===== src/rtl/dvsd_cmp_seq.sv =====
// dvsd_cmp_seq: multi-cycle magnitude comparator.
// Walks both operands MSB-first, DIGIT bits per clock. Signed compares
// flip the sign bits on capture so a plain unsigned digit compare yields
// two's-complement order. Results are registered and held until the next
// compare completes.
module dvsd_cmp_seq #(
  parameter int WIDTH      = 16,
  parameter int DIGIT      = 4,
  parameter int EARLY_EXIT = 1,
  localparam int NDIG      = WIDTH / DIGIT,
  localparam int CW        = $clog2(NDIG + 1)
) (
  input  logic             clk,
  input  logic             rst_n,
  input  logic             start_in,
  input  logic             signed_in,
  input  logic [WIDTH-1:0] A_in,
  input  logic [WIDTH-1:0] B_in,
  output logic             busy,
  output logic             done,
  output logic             less_than,
  output logic             equal_to,
  output logic             greater_than,
  output logic [CW-1:0]    digits_used
);

  typedef enum logic [1:0] {IDLE, COMPARE, DONE} state_t;

  state_t           state;
  state_t           state_nxt;
  logic [WIDTH-1:0] sh_a;
  logic [WIDTH-1:0] sh_b;
  logic [CW-1:0]    cnt;
  logic             decided;
  logic             dir_gt;

  logic             accept;
  logic [DIGIT-1:0] dig_a;
  logic [DIGIT-1:0] dig_b;
  logic             diff;
  logic             last_dig;
  logic             finish;
  logic [WIDTH-1:0] sign_mask;

  // Digit slice under examination and the exit condition for this cycle.
  assign accept    = start_in && (state != COMPARE);
  assign dig_a     = sh_a[WIDTH-1 -: DIGIT];
  assign dig_b     = sh_b[WIDTH-1 -: DIGIT];
  assign diff      = (dig_a != dig_b);
  assign last_dig  = (cnt == CW'(NDIG - 1));
  assign finish    = (state == COMPARE) && (((EARLY_EXIT != 0) && diff) || last_dig);
  assign sign_mask = {signed_in, {(WIDTH-1){1'b0}}};

  assign busy = (state == COMPARE);
  assign done = (state == DONE);

  // State register.
  always_ff @(posedge clk or negedge rst_n) begin
    // NOTE: sequential state uses non-blocking assignments so every register
    // samples values from before the edge, independent of block ordering.
    if (!rst_n) state <= IDLE;
    else        state <= state_nxt;
  end

  // Next-state logic.
  always_comb begin
    // NOTE: default first so every path assigns state_nxt and no latch is inferred.
    state_nxt = state;
    unique case (state)
      IDLE:    if (start_in) state_nxt = COMPARE;
      COMPARE: if (finish)   state_nxt = DONE;
      DONE:    state_nxt = start_in ? COMPARE : IDLE;
      default: state_nxt = IDLE;
    endcase
  end

  // Operand shifting, first-difference tracking and result registers.
  always_ff @(posedge clk or negedge rst_n) begin
    // NOTE: every register here is reset, shift registers included, so the
    // block leaves reset fully deterministic with all-zero "no result" flags.
    if (!rst_n) begin
      sh_a         <= '0;
      sh_b         <= '0;
      cnt          <= '0;
      decided      <= 1'b0;
      dir_gt       <= 1'b0;
      less_than    <= 1'b0;
      equal_to     <= 1'b0;
      greater_than <= 1'b0;
      digits_used  <= '0;
    end else if (accept) begin
      sh_a    <= A_in ^ sign_mask;
      sh_b    <= B_in ^ sign_mask;
      cnt     <= '0;
      decided <= 1'b0;
      dir_gt  <= 1'b0;
    end else if (state == COMPARE) begin
      sh_a <= sh_a << DIGIT;
      sh_b <= sh_b << DIGIT;
      cnt  <= cnt + CW'(1);
      // Only the first differing digit sets the direction.
      if (!decided && diff) begin
        decided <= 1'b1;
        dir_gt  <= (dig_a > dig_b);
      end
      if (finish) begin
        digits_used <= cnt + CW'(1);
        if (decided) begin
          greater_than <= dir_gt;
          less_than    <= !dir_gt;
          equal_to     <= 1'b0;
        end else if (diff) begin
          greater_than <= (dig_a > dig_b);
          less_than    <= (dig_a < dig_b);
          equal_to     <= 1'b0;
        end else begin
          greater_than <= 1'b0;
          less_than    <= 1'b0;
          equal_to     <= 1'b1;
        end
      end
    end
  end

endmodule


===== config.mk =====
export PLATFORM = asap7
export DESIGN_NAME = dvsd_cmp_seq
export DESIGN_NICKNAME = d
export VERILOG_FILES = /design/src/rtl/dvsd_cmp_seq.sv
export SDC_FILE = /design/constraint.sdc
export NUM_CORES = 1
export LEC_CHECK = 0
export CORE_MARGIN = 1
export CORE_UTILIZATION = 40
export CORNER = WC
export CTS_CLUSTER_SIZE = 14
export DETAILED_ROUTE_END_ITERATION = 12
export DONT_BUFFER_PORTS = 1
export GPL_TIMING_DRIVEN = 0
export REMOVE_ABC_BUFFERS = 1
export SYNTH_ARGS = -nofsm -noshare
export SYNTH_HDL_FRONTEND = slang
export SYNTH_SLANG_ARGS = --single-unit
export TNS_END_PERCENT = 5

===== constraint.sdc =====
# times in ps, capacitances in fF
create_clock -name clk -period 500 [get_ports clk]
set_input_delay 50 -clock clk [delete_from_list [all_inputs] [get_ports clk]]
set_output_delay 50 -clock clk [all_outputs]
set_load 5 [all_outputs]

Word-level counts from Yosys, hierarchy flattened
Index checks and enable logic that the tools add are counted.
{"block": "totals", "regBits": 45, "latchBits": 0, "ram_bits": 0, "romBits": 0, "input_bits": 36, "output_inout_bits": 8, "elab_cells": 57, "mem_count": 0}
{"block": "op_classes", "addsub": 1, "mul": 0, "div": 0, "magnitude_cmp": 2, "eq_ne": 7, "shift": 0, "muxes": 22, "bitwise_logic": 3, "n_reduce_logical": 12}
{"operator": "$mux W16", "count": 4}
{"operator": "$xor A16 B16 Y16", "count": 2}
{"operator": "$mux W1", "count": 13}
{"operator": "$mux W3", "count": 2}
{"operator": "$pmux W2 S3", "count": 1}
{"operator": "$gt A4 B4 Y1", "count": 1}
{"operator": "$lt A4 B4 Y1", "count": 1}
{"operator": "$mux W2", "count": 2}
{"operator": "$ne A2 B1 Y1 const B", "count": 2}
{"operator": "$ne A4 B4 Y1", "count": 1}
{"operator": "$reduce_and A2 Y1", "count": 2}
{"operator": "$reduce_bool A2 Y1", "count": 2}
{"operator": "$add A3 B1 Y3 const B", "count": 1}
{"operator": "$eq A3 B2 Y1 const B", "count": 1}
{"operator": "$logic_and A1 B1 Y1", "count": 3}
{"operator": "$reduce_and A3 Y1", "count": 1}
{"operator": "$eq A2 B1 Y1 const B", "count": 1}
{"operator": "$eq A2 B2 Y1 const B", "count": 1}
{"operator": "$logic_not A1 Y1", "count": 2}
{"operator": "$logic_not A2 Y1", "count": 1}
{"operator": "$ne A2 B2 Y1 const B", "count": 1}
{"operator": "$logic_or A1 B1 Y1", "count": 1}
{"operator": "$not A1 Y1", "count": 1}

Longest topological paths before layout
Gate-level depths: netlist of the first run.
{"block": "logic_depth", "word_depth": 5, "depth_mapped": 7, "depth_no_buf": 7}

Worst setup path before layout of the first run
OpenSTA, ideal clock, no wires.
{"block": "synth_timing", "path_kind": "register -> register", "from": "register sh_b[15]", "to": "register greater_than", "setup_ps": 34.6, "arrival_time_ps": 389.6, "required_time_ps": 465.4, "slack_ps": 75.8, "path_stages_with_launch": 8, "path_buffers": 0, "period_less_slack_ps": 424.2, "cell_sequence": "DFFASRHQNx1 XOR2x2 OR4x1 AO21x2 NAND2x2 INVx4 OAI21x1 OA22x2"}
{"block": "synth_via", "elab_chain_cells": 4, "elab_cells_between_ends": 7, "classes_between": "order compare: 1; eq/ne: 1; mux: 2; reduce/logical: 3"}
{"item": "start: declaration", "line_no": "32", "rtl": "logic [WIDTH-1:0] sh_b;"}
{"item": "start signal: assignment", "line_no": "93", "rtl": "sh_b <= B_in ^ sign_mask;"}
{"item": "start signal: assignment", "line_no": "99", "rtl": "sh_b <= sh_b << DIGIT;"}
{"item": "branches (longest 4 deep; another with $gt A4 B4 Y1)"}
{"item": "end signal: assignment", "line_no": "109", "rtl": "greater_than <= dir_gt;"}
{"item": "end signal: assignment", "line_no": "113", "rtl": "greater_than <= (dig_a > dig_b);"}
{"item": "end: declaration", "line_no": "23", "rtl": "output logic greater_than,"}
Several ways; the timed one is not identified.
A chain may end at the register's enable or synchronous reset.

Final worst setup path of the first run
{"block": "layout_timing", "from": "register state[1]", "to": "register greater_than"}
{"block": "layout_via", "elab_cells_between_ends": 6, "classes_between": "eq/ne: 2; bitwise: 1; reduce/logical: 3"}
{"item": "start: declaration", "line_no": "29", "rtl": "state_t state;"}
{"item": "start signal: assignment", "line_no": "62", "rtl": "else state <= state_nxt;"}
{"item": "$eq A2 B1 Y1 (*)"}
{"item": "net busy", "line_no": "19", "rtl": "output logic busy,"}
{"item": "$logic_and A1 B1 Y1", "line_no": "51", "rtl": "assign finish = (state == COMPARE) && (((EARLY_EXIT != 0) && diff) || last_dig);"}
{"item": "$reduce_and A3 Y1 (no line) (*)"}
Mark *: on every way through the listed nets, which the timed path passes. The rest lies on a longest branch.

==> results of run 1 <==
## flip-flops by register name, indices dropped and copies added (netlist names)
| register | count |
|---|---|
| equal_to | 1 |
| greater_than | 1 |
| sh_b | 16 |
| digits_used | 3 |
| state | 2 |
| dir_gt | 1 |
| decided | 1 |
| cnt | 3 |
| less_than | 1 |
| sh_a | 16 |
## per-layer routing
layer	global-route usage (%)	vias to the layer above	part of all wire (%)
M7	0	-	0
M6	0	0	0
M5	2.51	0	4.8
M4	2.29	29	6.8
M3	13.1	96	51
M2	13.1	1267	37
M1	-	867	-
## final timing paths
| path | start | endpoint | slack [ps] | cells past startpoint |
|---|---|---|---|---|
| max | state[1]$_DFFE_PN0P_ | greater_than$_DFFE_PN0P_ | 18 | 11 |
| min | rst_n | sh_a[4]$_DFFE_PN0P_ | 5 | 3 |
| max reg2reg | state[1]$_DFFE_PN0P_ | greater_than$_DFFE_PN0P_ | 18 | 11 |
| min reg2reg | sh_b[9]$_DFFE_PN0P_ | sh_b[13]$_DFFE_PN0P_ | 74 | 1 |
| max in group asynchronous | rst_n | sh_a[11]$_DFFE_PN0P_ | 447 | 3 |
| min in group clk | start_in | sh_a[15]$_DFFE_PN0P_ | 8 | 2 |
## cell usage in the layout, fill, tap and decap left out
cell | synthesis | routed
INVx6 | 0 | 1
TIEHIx1 | 1 | 45
NAND2x2 | 1 | 2
OA21x2 | 4 | 4
OA211x2 | 33 | 33
INVx1 | 19 | 17
AO21x2 | 1 | 1
NOR2x1 | 2 | 2
AOI221x1 | 1 | 1
AO22x1 | 1 | 1
DFFASRHQNx1 | 45 | 45
BUFx12f | 0 | 1
AND2x2 | 3 | 3
AND5x1 | 1 | 1
OAI22x1 | 2 | 2
XNOR2x2 | 2 | 2
OAI21x1 | 3 | 3
BUFx6f | 0 | 6
AND3x1 | 3 | 3
OR4x1 | 1 | 1
AO21x1 | 10 | 10
OA22x2 | 1 | 1
NAND2x1 | 33 | 32
BUFx2 | 22 | 53
XOR2x2 | 5 | 5
BUFx10 | 0 | 1
INVx2 | 0 | 1
INVx4 | 1 | 1
AOI21x1 | 25 | 25
OR3x1 | 1 | 1
## worst max-delay path, cell delays in order, from the launching register on
cell and delay (ps):
DFFASRHQNx1 118, NAND2x2 30, BUFx6f 29, BUFx6f 30, BUFx6f 36, INVx6 24, BUFx10 47, BUFx12f 35
NAND2x2 23, INVx4 19, OAI21x1 18, OA22x2 41
## what timing repair did
action,4_1_cts,5_1_grt
setup endpoints to repair,12,3
hold buffers,35,8
endpoints found under the hold margin,77,8
pin swaps,2,1
setup buffers,5,0
## cell usage after synthesis (all sizes together)
cell type / count
AOI21: 25
NAND2: 34
NOR2: 2
XNOR2: 2
INV: 20
TIEHI: 1
AND5: 1
AND2: 3
DFFASRHQN: 45
AO21: 11
XOR2: 5
OAI21: 3
OA22: 1
AOI221: 1
OA211: 33
OR3: 1
OAI22: 2
AND3: 3
AO22: 1
BUF: 22
OA21: 4
OR4: 1
## power by group through the flow
stage | Sequential (mW) | Combinational (mW) | Clock (mW)
6_report | 0.165 | 0.161 | 0.0380
5_1_grt | 0.169 | 0.170 | 0.0412
4_1_cts | 0.166 | 0.160 | 0.0390
3_5_place_dp | 0.169 | 0.147 | 0
3_3_place_gp | 0.168 | 0.141 | 0
2_1_floorplan | 0.164 | 0.129 | 0
## metrics by stage
| stage | setup slack, ps | power [mW] | TNS (ps) |
|---|---|---|---|
| final | 18.0 | 0.365 | 0 |
| after global routing | 1.93 | 0.380 | 0 |
| after CTS | 8.90 | 0.365 | 0 |
| after detailed placement | -82.1 | 0.315 | -434 |
| after global placement | -385 | 0.309 | -8507 |
| after floorplan | -202 | 0.293 | -3095 |
## layout make-up
type	count	area, um2
fillers	432	40.1
flip-flops and latches	45	17.1
multi-input cells	133	14.5
repair buffers	53	4.62
tie cells	45	1.97
well taps	66	1.92
inverters	20	1.01
clock buffers	8	0.583
## cells by family (layout without fill, tap and decap cells)
kind of cell / Yosys count / after routing / synth area share, %
DFF: 45 / 45 / 50.1
xor gates and xnor gates: 7 / 7 / 3.30
and+or+nand+nor: 45 / 45 / 11.9
AOI/OAI and AO/OA: 81 / 81 / 27.2
buffers and inverters: 42 / 81 / 7.41
other: 1 / 45 / 0.128
==> impl_metrics.ini, run 1 <==
[synthesis]
ys_warn_count = 1
ys_ff_latch = 45
yosys.area.top_type_share_pct = 50.1
yosysSeqAreaShare_pct = 50.1
ys_types = 25
synth_top_cells_by_area = DFFASRHQNx1 50%, OA211x2 11%, AOI21x1 8.6%
synth.avg_cell_area_um2 = 0.154
netlist_area_um2 = 34.1
yosysTopAreaCell = DFFASRHQNx1
synthCells = 221

[cells_and_area]
finalNonFillerCells = 370
antenna_cells = 0
fin_util_pct = 50.9
final_area_um2 = 41.7
area_growth_pct = 22.3
layout-drive-gt1-share_pct = 37.8
fin_nets = 339

[route]
dr.pass1.iters = 4
vias = 2259
wl_per_cell_um = 1.70
drtIter0Drc = 54
via_per_inst = 6.11
routed_wl_um = 628
m2_length_um = 230
drc = 0
dr_wl_m4_um = 43
drtAntennaViolNets = 0
wl_m3_um = 323

[pwr]
combPwrFrac_pct = 44.2
p_switching_mw = 0.134
power.leakage_nw = 337
p_seq_share_pct = 45.3
powerDensity_mw_per_mm2 = 8760
power.internal_mw = 0.230
ir_drop_uv = 2000
power_switching_share_pct = 36.8
pwr-share-clk_pct = 10.4

[critical_path]
required_ps = 557
cp.arrival_ps = 539
worstSetupPathType = flip-flop to flip-flop
startpoint_type = flip-flop
endpoint_kind = flip-flop
worstPathMaxFanout = 13

[placement]
portBuffers = 0
routabilityCongestion = 0.509
place_area_um2 = 37.1
dp_cells = 314
hpwl_um = 398

[timing]
rsz0062_at_grt = false
period_minus_slack_ps = 482
finalSetupViolCount = 0
hold-worst-slack_ps = 4.58
max_slew_margin_pct = 16.5
fmax_ghz = 2.07
post-route-period-util_pct = 96.4
fin_skew_ps = 7.62
worstMarginPinSlew_ps = 267
hold_violations = 0
finalMaxSlewViolations = 0

[die]
fp.coreArea_um2 = 81.8
start_util_pct = 41.6
die_h_um = 11.2
die_area_um2 = 126
io_pins = 44
rows = 33
die_w_um = 11.2

[cts]
htree_levels = 2
cts.sinks = 45
cts_buffer_depth = 2
cts_tree = done
clkTransAtPathRegs_ps = 59
cts_root_buf = BUFx2
cts-buffers-inserted = 5
clk_latency_ps = 82

[hold_path]
hold_class = input port to async pin

[global_routing]
track_usage_pct = 6.33
grt_pass1_wl_um = 1010
grt_pass1_vias = 2160
gr-total-overflow = 0
grt_max_degree = 47

[run]
max-cap-violations = 0

[run_status]
status = complete, no violations
No activity file was read; power rests on OpenSTA's default activity.
==> run 2, diff against run 1 <==
--- a/config.mk
+++ b/config.mk
@@ -5,13 +5,14 @@
 export SDC_FILE = /design/constraint.sdc
 export NUM_CORES = 1
 export LEC_CHECK = 0
-export CORE_MARGIN = 1
+export CORE_MARGIN = 3
 export CORE_UTILIZATION = 40
 export CORNER = WC
 export CTS_CLUSTER_SIZE = 14
 export DETAILED_ROUTE_END_ITERATION = 12
 export DONT_BUFFER_PORTS = 1
 export GPL_TIMING_DRIVEN = 0
+export RECOVER_POWER = 25
 export REMOVE_ABC_BUFFERS = 1
 export SYNTH_ARGS = -nofsm -noshare
 export SYNTH_HDL_FRONTEND = slang
==> run 2 against run 1 <==
Compared with the run above: global-route usage shrank 2.7 points; sequential power is essentially flat; power grew 2.2%; highest routed layer unchanged; largest cell class unchanged; largest power group unchanged.
==> impl_metrics.ini, run 2 (same netlist as run 1, synthesis figures left out) <==
[run_status]
status = complete, no violations

[cells_and_area]
final_common_cell = BUFx2
antenna_cells = 0
area_growth_pct = 22.0
fin_nets = 338
layout_common_cells = 53 x BUFx2, 45 x DFFASRHQNx1, 45 x TIEHIx1
layout-drive-gt1-share_pct = 37.3
largest_registers = sh_a (16), sh_b (16)
finalNonFillerCells = 369
fin_util_pct = 50.8
final_area_um2 = 41.5

[critical_path]
worstSetupPathType = flip-flop to flip-flop
endpoint_kind = flip-flop
rr_endpoint = greater_than$_DFFE_PN0P_
crit_chain = NAND2x1 -> BUFx6f -> BUFx6f -> INVx6 -> BUFx10 -> BUFx12 -> NAND2x2 -> INVx4 -> OAI21x1 -> OA22x2
startpoint_type = flip-flop
critPathSlowestCell = DFFASRHQNx1
crit_end = greater_than$_DFFE_PN0P_
cp.arrival_ps = 537
startpoint = state[1]$_DFFE_PN0P_
required_ps = 555
r2r_slack_ps = 19
worstPathMaxFanout = 26
slowest_delay_ps = 110
reg2reg_from = state[1]$_DFFE_PN0P_
path_common_cell = BUFx6f
reg2reg_depth = 10

[timing]
finalMaxSlewViolations = 0
fin_skew_ps = 8.54
fmax_ghz = 2.08
hold_violations = 0
finalSetupViolCount = 0
rsz0062_at_grt = false
max_slew_margin_pct = 4.97
post-route-period-util_pct = 96.2
worstMarginPinSlew_ps = 304
period_minus_slack_ps = 481
tns_ps = 0

[route]
drtIter0Drc = 47
wl_per_cell_um = 1.87
drc = 0
dr.pass1.iters = 3
routed_wl_um = 690
vias = 2267
via_per_inst = 6.14
drtAntennaViolNets = 0

[placement]
routabilityCongestion = 0.519
dp_cells = 314
hpwl_um = 483
portBuffers = 0
place_area_um2 = 37.2

[cts]
clk_latency_ps = 82
cts_buffer_depth = 2
clkTransAtPathRegs_ps = 63
htree_levels = 2
cts_tree = done
cts-buffers-inserted = 5
cts_root_buf = BUFx2
cts.sinks = 45

[pwr]
power.internal_mw = 0.239
powerDensity_mw_per_mm2 = 8980
ir_drop_uv = 2100
power_mw = 0.373
combPwrFrac_pct = 42.7
power_switching_share_pct = 35.9
power.leakage_nw = 336
p_seq_share_pct = 44.3
pwr-share-clk_pct = 13.0
p_switching_mw = 0.134

[global_routing]
grt_max_degree = 46
grt_pass1_wl_um = 1080
grt_pass1_vias = 2192
track_usage_pct = 3.65
gr-total-overflow = 0

[hold_path]
hold_class = input port to flip-flop

[die]
fp.coreArea_um2 = 81.8
die_w_um = 15.2
die_h_um = 15.2
rows = 33
start_util_pct = 41.6
io_pins = 44
die_area_um2 = 232

[run]
max-cap-violations = 0
-- run 2: cell types whose count changed in the layout (fill, tap and decap cells not counted) --
cell,change
BUFx10,+2
BUFx12,+1
BUFx12f,-1
BUFx6f,-3
NAND2x1,+1
NAND2x2,-1
-- run 2: layout make-up --
cell class              instances  area (um2)
clock buffers                   8       0.846
fillers                       432        40.3
inverters                      20        1.01
multi-input cells             133        14.4
flip-flops and latches         45        17.1
well taps                      66        1.92
tie cells                      45        1.97
repair buffers                 52        4.30
-- run 2: worst min path at each step --
stage | slack, ps | cells after the start | to | start
2_1_floorplan | 22 | 0 | cnt[0]$_DFFE_PN0P_ | rst_n
3_3_place_gp | 25 | 0 | sh_a[4]$_DFFE_PN0P_ | rst_n
3_5_place_dp | 25 | 0 | sh_a[0]$_DFFE_PN0P_ | rst_n
4_1_cts | 0.8 | 2 | sh_a[2]$_DFFE_PN0P_ | A_in[2]
5_1_grt | 0.8 | 2 | sh_a[15]$_DFFE_PN0P_ | start_in
6_report | 8 | 2 | sh_a[15]$_DFFE_PN0P_ | start_in
-- run 2: power groups by stage --
stage               clock, mW  sequential [mW]  combinational, mW
global route           0.0517            0.168              0.169
global placement            0            0.168              0.142
CTS                    0.0496            0.165              0.162
floorplan                   0            0.164              0.129
detailed placement          0            0.169              0.149
finish                 0.0486            0.165              0.159
-- run 2: per-stage QoR --
stage / hold slack, ps / setup WS, ps
finish: 8.05 / 18.8
global route: 0.758 / 6.31
CTS: 0.776 / 2.06
detailed placement: 24.8 / -74.3
global placement: 24.7 / -384
floorplan: 21.8 / -202
-- run 2: worst max-delay path: cells and delay by family, from the launching register on --
| kind | cells | cell delay, ps |
|---|---|---|
| AOI/OAI and AO/OA | 2 | 59 |
| buffers and inverters | 6 | 211 |
| and+or+nand+nor | 2 | 60 |
| DFF | 1 | 110 |
-- run 2: timing repair --
item	4_1_cts	5_1_grt
hold endpoints to repair	77	7
setup endpoints to repair	10	5
pin swaps	2	1
hold buffers	35	7
setup buffers	5	1
-- run 2: routing by layer --
layer / global-route usage (%) / routed length, um
M2: 7.33 / 250
M3: 6.55 / 310
M4: 2.38 / 78
M5: 1.78 / 51
M6: 0 / 0
M7: 0 / 0
==> run 3, diff against run 2 <==
--- a/config.mk
+++ b/config.mk
@@ -12,7 +12,7 @@
 export DETAILED_ROUTE_END_ITERATION = 12
 export DONT_BUFFER_PORTS = 1
 export GPL_TIMING_DRIVEN = 0
-export RECOVER_POWER = 25
+export RECOVER_POWER = 100
 export REMOVE_ABC_BUFFERS = 1
 export SYNTH_ARGS = -nofsm -noshare
 export SYNTH_HDL_FRONTEND = slang
==> run 3 against run 2 <==
Compared with the run above: non-clock buffer count did not move; clock power barely moved; fmax fell by 0.28%; clock skew did not move; combinational power barely moved; sequential power barely moved.
==> impl_metrics.ini, run 3 (same netlist as run 1, synthesis figures left out) <==
[run_status]
status = complete, no violations

[critical_path]
startpoint_type = flip-flop
critPathSlowestCell = DFFASRHQNx1
crit_chain = NAND2x1 -> BUFx6f -> BUFx6f -> INVx6 -> BUFx10 -> BUFx12 -> NAND2x2 -> INVx4 -> OAI21x1 -> OA22x2
required_ps = 555
endpoint_kind = flip-flop
path_common_cell = BUFx6f
worstPathMaxFanout = 26
worstSetupPathType = flip-flop to flip-flop
slowest_delay_ps = 110
cp.arrival_ps = 538
cp_num_buf_inv = 6
path_delay_family = buffers and inverters

[global_routing]
grt_pass1_wl_um = 1080
gr-total-overflow = 0
grt_pass1_vias = 2192
grt_max_degree = 46
track_usage_pct = 3.65

[route]
drc = 0
vias = 2267
drtIter0Drc = 47
via_per_inst = 6.14
dr.pass1.iters = 3
drtAntennaViolNets = 0
wl_per_cell_um = 1.87
routed_wl_um = 690

[timing]
post-route-period-util_pct = 96.5
worstMarginPinSlew_ps = 304
finalSetupViolCount = 0
max_slew_margin_pct = 4.97
fmax_ghz = 2.07
hold_violations = 0
rsz0062_at_grt = false
fin_skew_ps = 8.54
period_minus_slack_ps = 483
finalMaxSlewViolations = 0

[cells_and_area]
regArea_um2 = 17.1
multi_input_area_um2 = 14.4
area_growth_pct = 21.9
fillers = 433
final_common_cell = BUFx2
layout_common_cells = 53 x BUFx2, 45 x DFFASRHQNx1, 45 x TIEHIx1
layout-drive-gt1-share_pct = 37.0
antenna_cells = 0
fin_util_pct = 50.8
largest_registers = sh_a (16), sh_b (16)
fin_nets = 338

[hold_path]
hold_class = input port to flip-flop

[die]
io_pins = 44
fp.coreArea_um2 = 81.8
die_h_um = 15.2
die_w_um = 15.2
die_area_um2 = 232
rows = 33
start_util_pct = 41.6

[pwr]
p_switching_mw = 0.134
power_switching_share_pct = 35.9
power_mw = 0.373
pwr-share-clk_pct = 13.0
power.internal_mw = 0.239
p_seq_share_pct = 44.3
ir_drop_uv = 2100
power.leakage_nw = 336
combPwrFrac_pct = 42.6
powerDensity_mw_per_mm2 = 8980

[cts]
cts-buffers-inserted = 5
cts_tree = done
clkTransAtPathRegs_ps = 63
htree_levels = 2
cts_root_buf = BUFx2
clk_latency_ps = 82
cts.sinks = 45
cts_buffer_depth = 2

[placement]
portBuffers = 0
hpwl_um = 483
routabilityCongestion = 0.519

[run]
max-cap-violations = 0
## run 3: changes by cell type in the layout (fill, tap and decap cells not counted)
cell    delta
AO21x1     +1
AO21x2     -1
## run 3: power groups by stage
stage,clock network [mW],logic [mW],registers (mW)
after detailed placement,0,0.149,0.169
final,0.0486,0.159,0.165
after CTS,0.0496,0.162,0.165
after global placement,0,0.142,0.168
after global routing,0.0517,0.168,0.168
after floorplan,0,0.129,0.164
## run 3: cell type report
type,instances,area share [%]
multi-input combinational,133,34.7
tap,66,4.63
inverter,20,2.42
clock buffer,8,2.04
sequential,45,41.1
timing repair buffer,52,10.4
tie,45,4.74
## run 3: repair_timing
| action | in CTS | in global routing |
|---|---|---|
| setup buffers | 5 | 1 |
| pin swaps | 2 | 1 |
| hold buffers | 35 | 7 |
| setup endpoints to repair | 10 | 5 |
| endpoints found under the hold margin | 77 | 7 |
## run 3: metal layers
| layer | global-route usage (%) | up-vias | wire length (um) |
|---|---|---|---|
| M1 | - | 865 | - |
| M2 | 7.33 | 1282 | 250 |
| M3 | 6.55 | 95 | 310 |
| M4 | 2.38 | 25 | 78 |
| M5 | 1.78 | 0 | 51 |
| M6 | 0 | 0 | 0 |
| M7 | 0 | - | 0 |
## run 3: path summary, 6_finish.rpt
check | startpoint | end | slack (ps) | cells after the start
max in group asynchronous | rst_n | sh_b[3]$_DFFE_PN0P_ | 360 | 3
min reg2reg | sh_b[10]$_DFFE_PN0P_ | sh_b[14]$_DFFE_PN0P_ | 74 | 1
max | state[1]$_DFFE_PN0P_ | greater_than$_DFFE_PN0P_ | 17 | 10
min in group asynchronous | rst_n | sh_a[0]$_DFFE_PN0P_ | 66 | 3
min | start_in | sh_a[15]$_DFFE_PN0P_ | 8 | 2
max reg2reg | state[1]$_DFFE_PN0P_ | greater_than$_DFFE_PN0P_ | 17 | 10
## run 3: metrics by stage
stage	hold slack [ps]	setup WS (ps)	setup TNS (ps)	cells	cell area (um2)
after floorplan	21.8	-202	-3095	243	34.4
after global placement	24.7	-384	-8445	309	36.3
after detailed placement	24.8	-74.3	-330	314	37.2
after CTS	0.776	2.06	0	362	41.2
after global routing	0.758	4.75	0	369	41.5
final	8.05	17.4	0	369	41.5
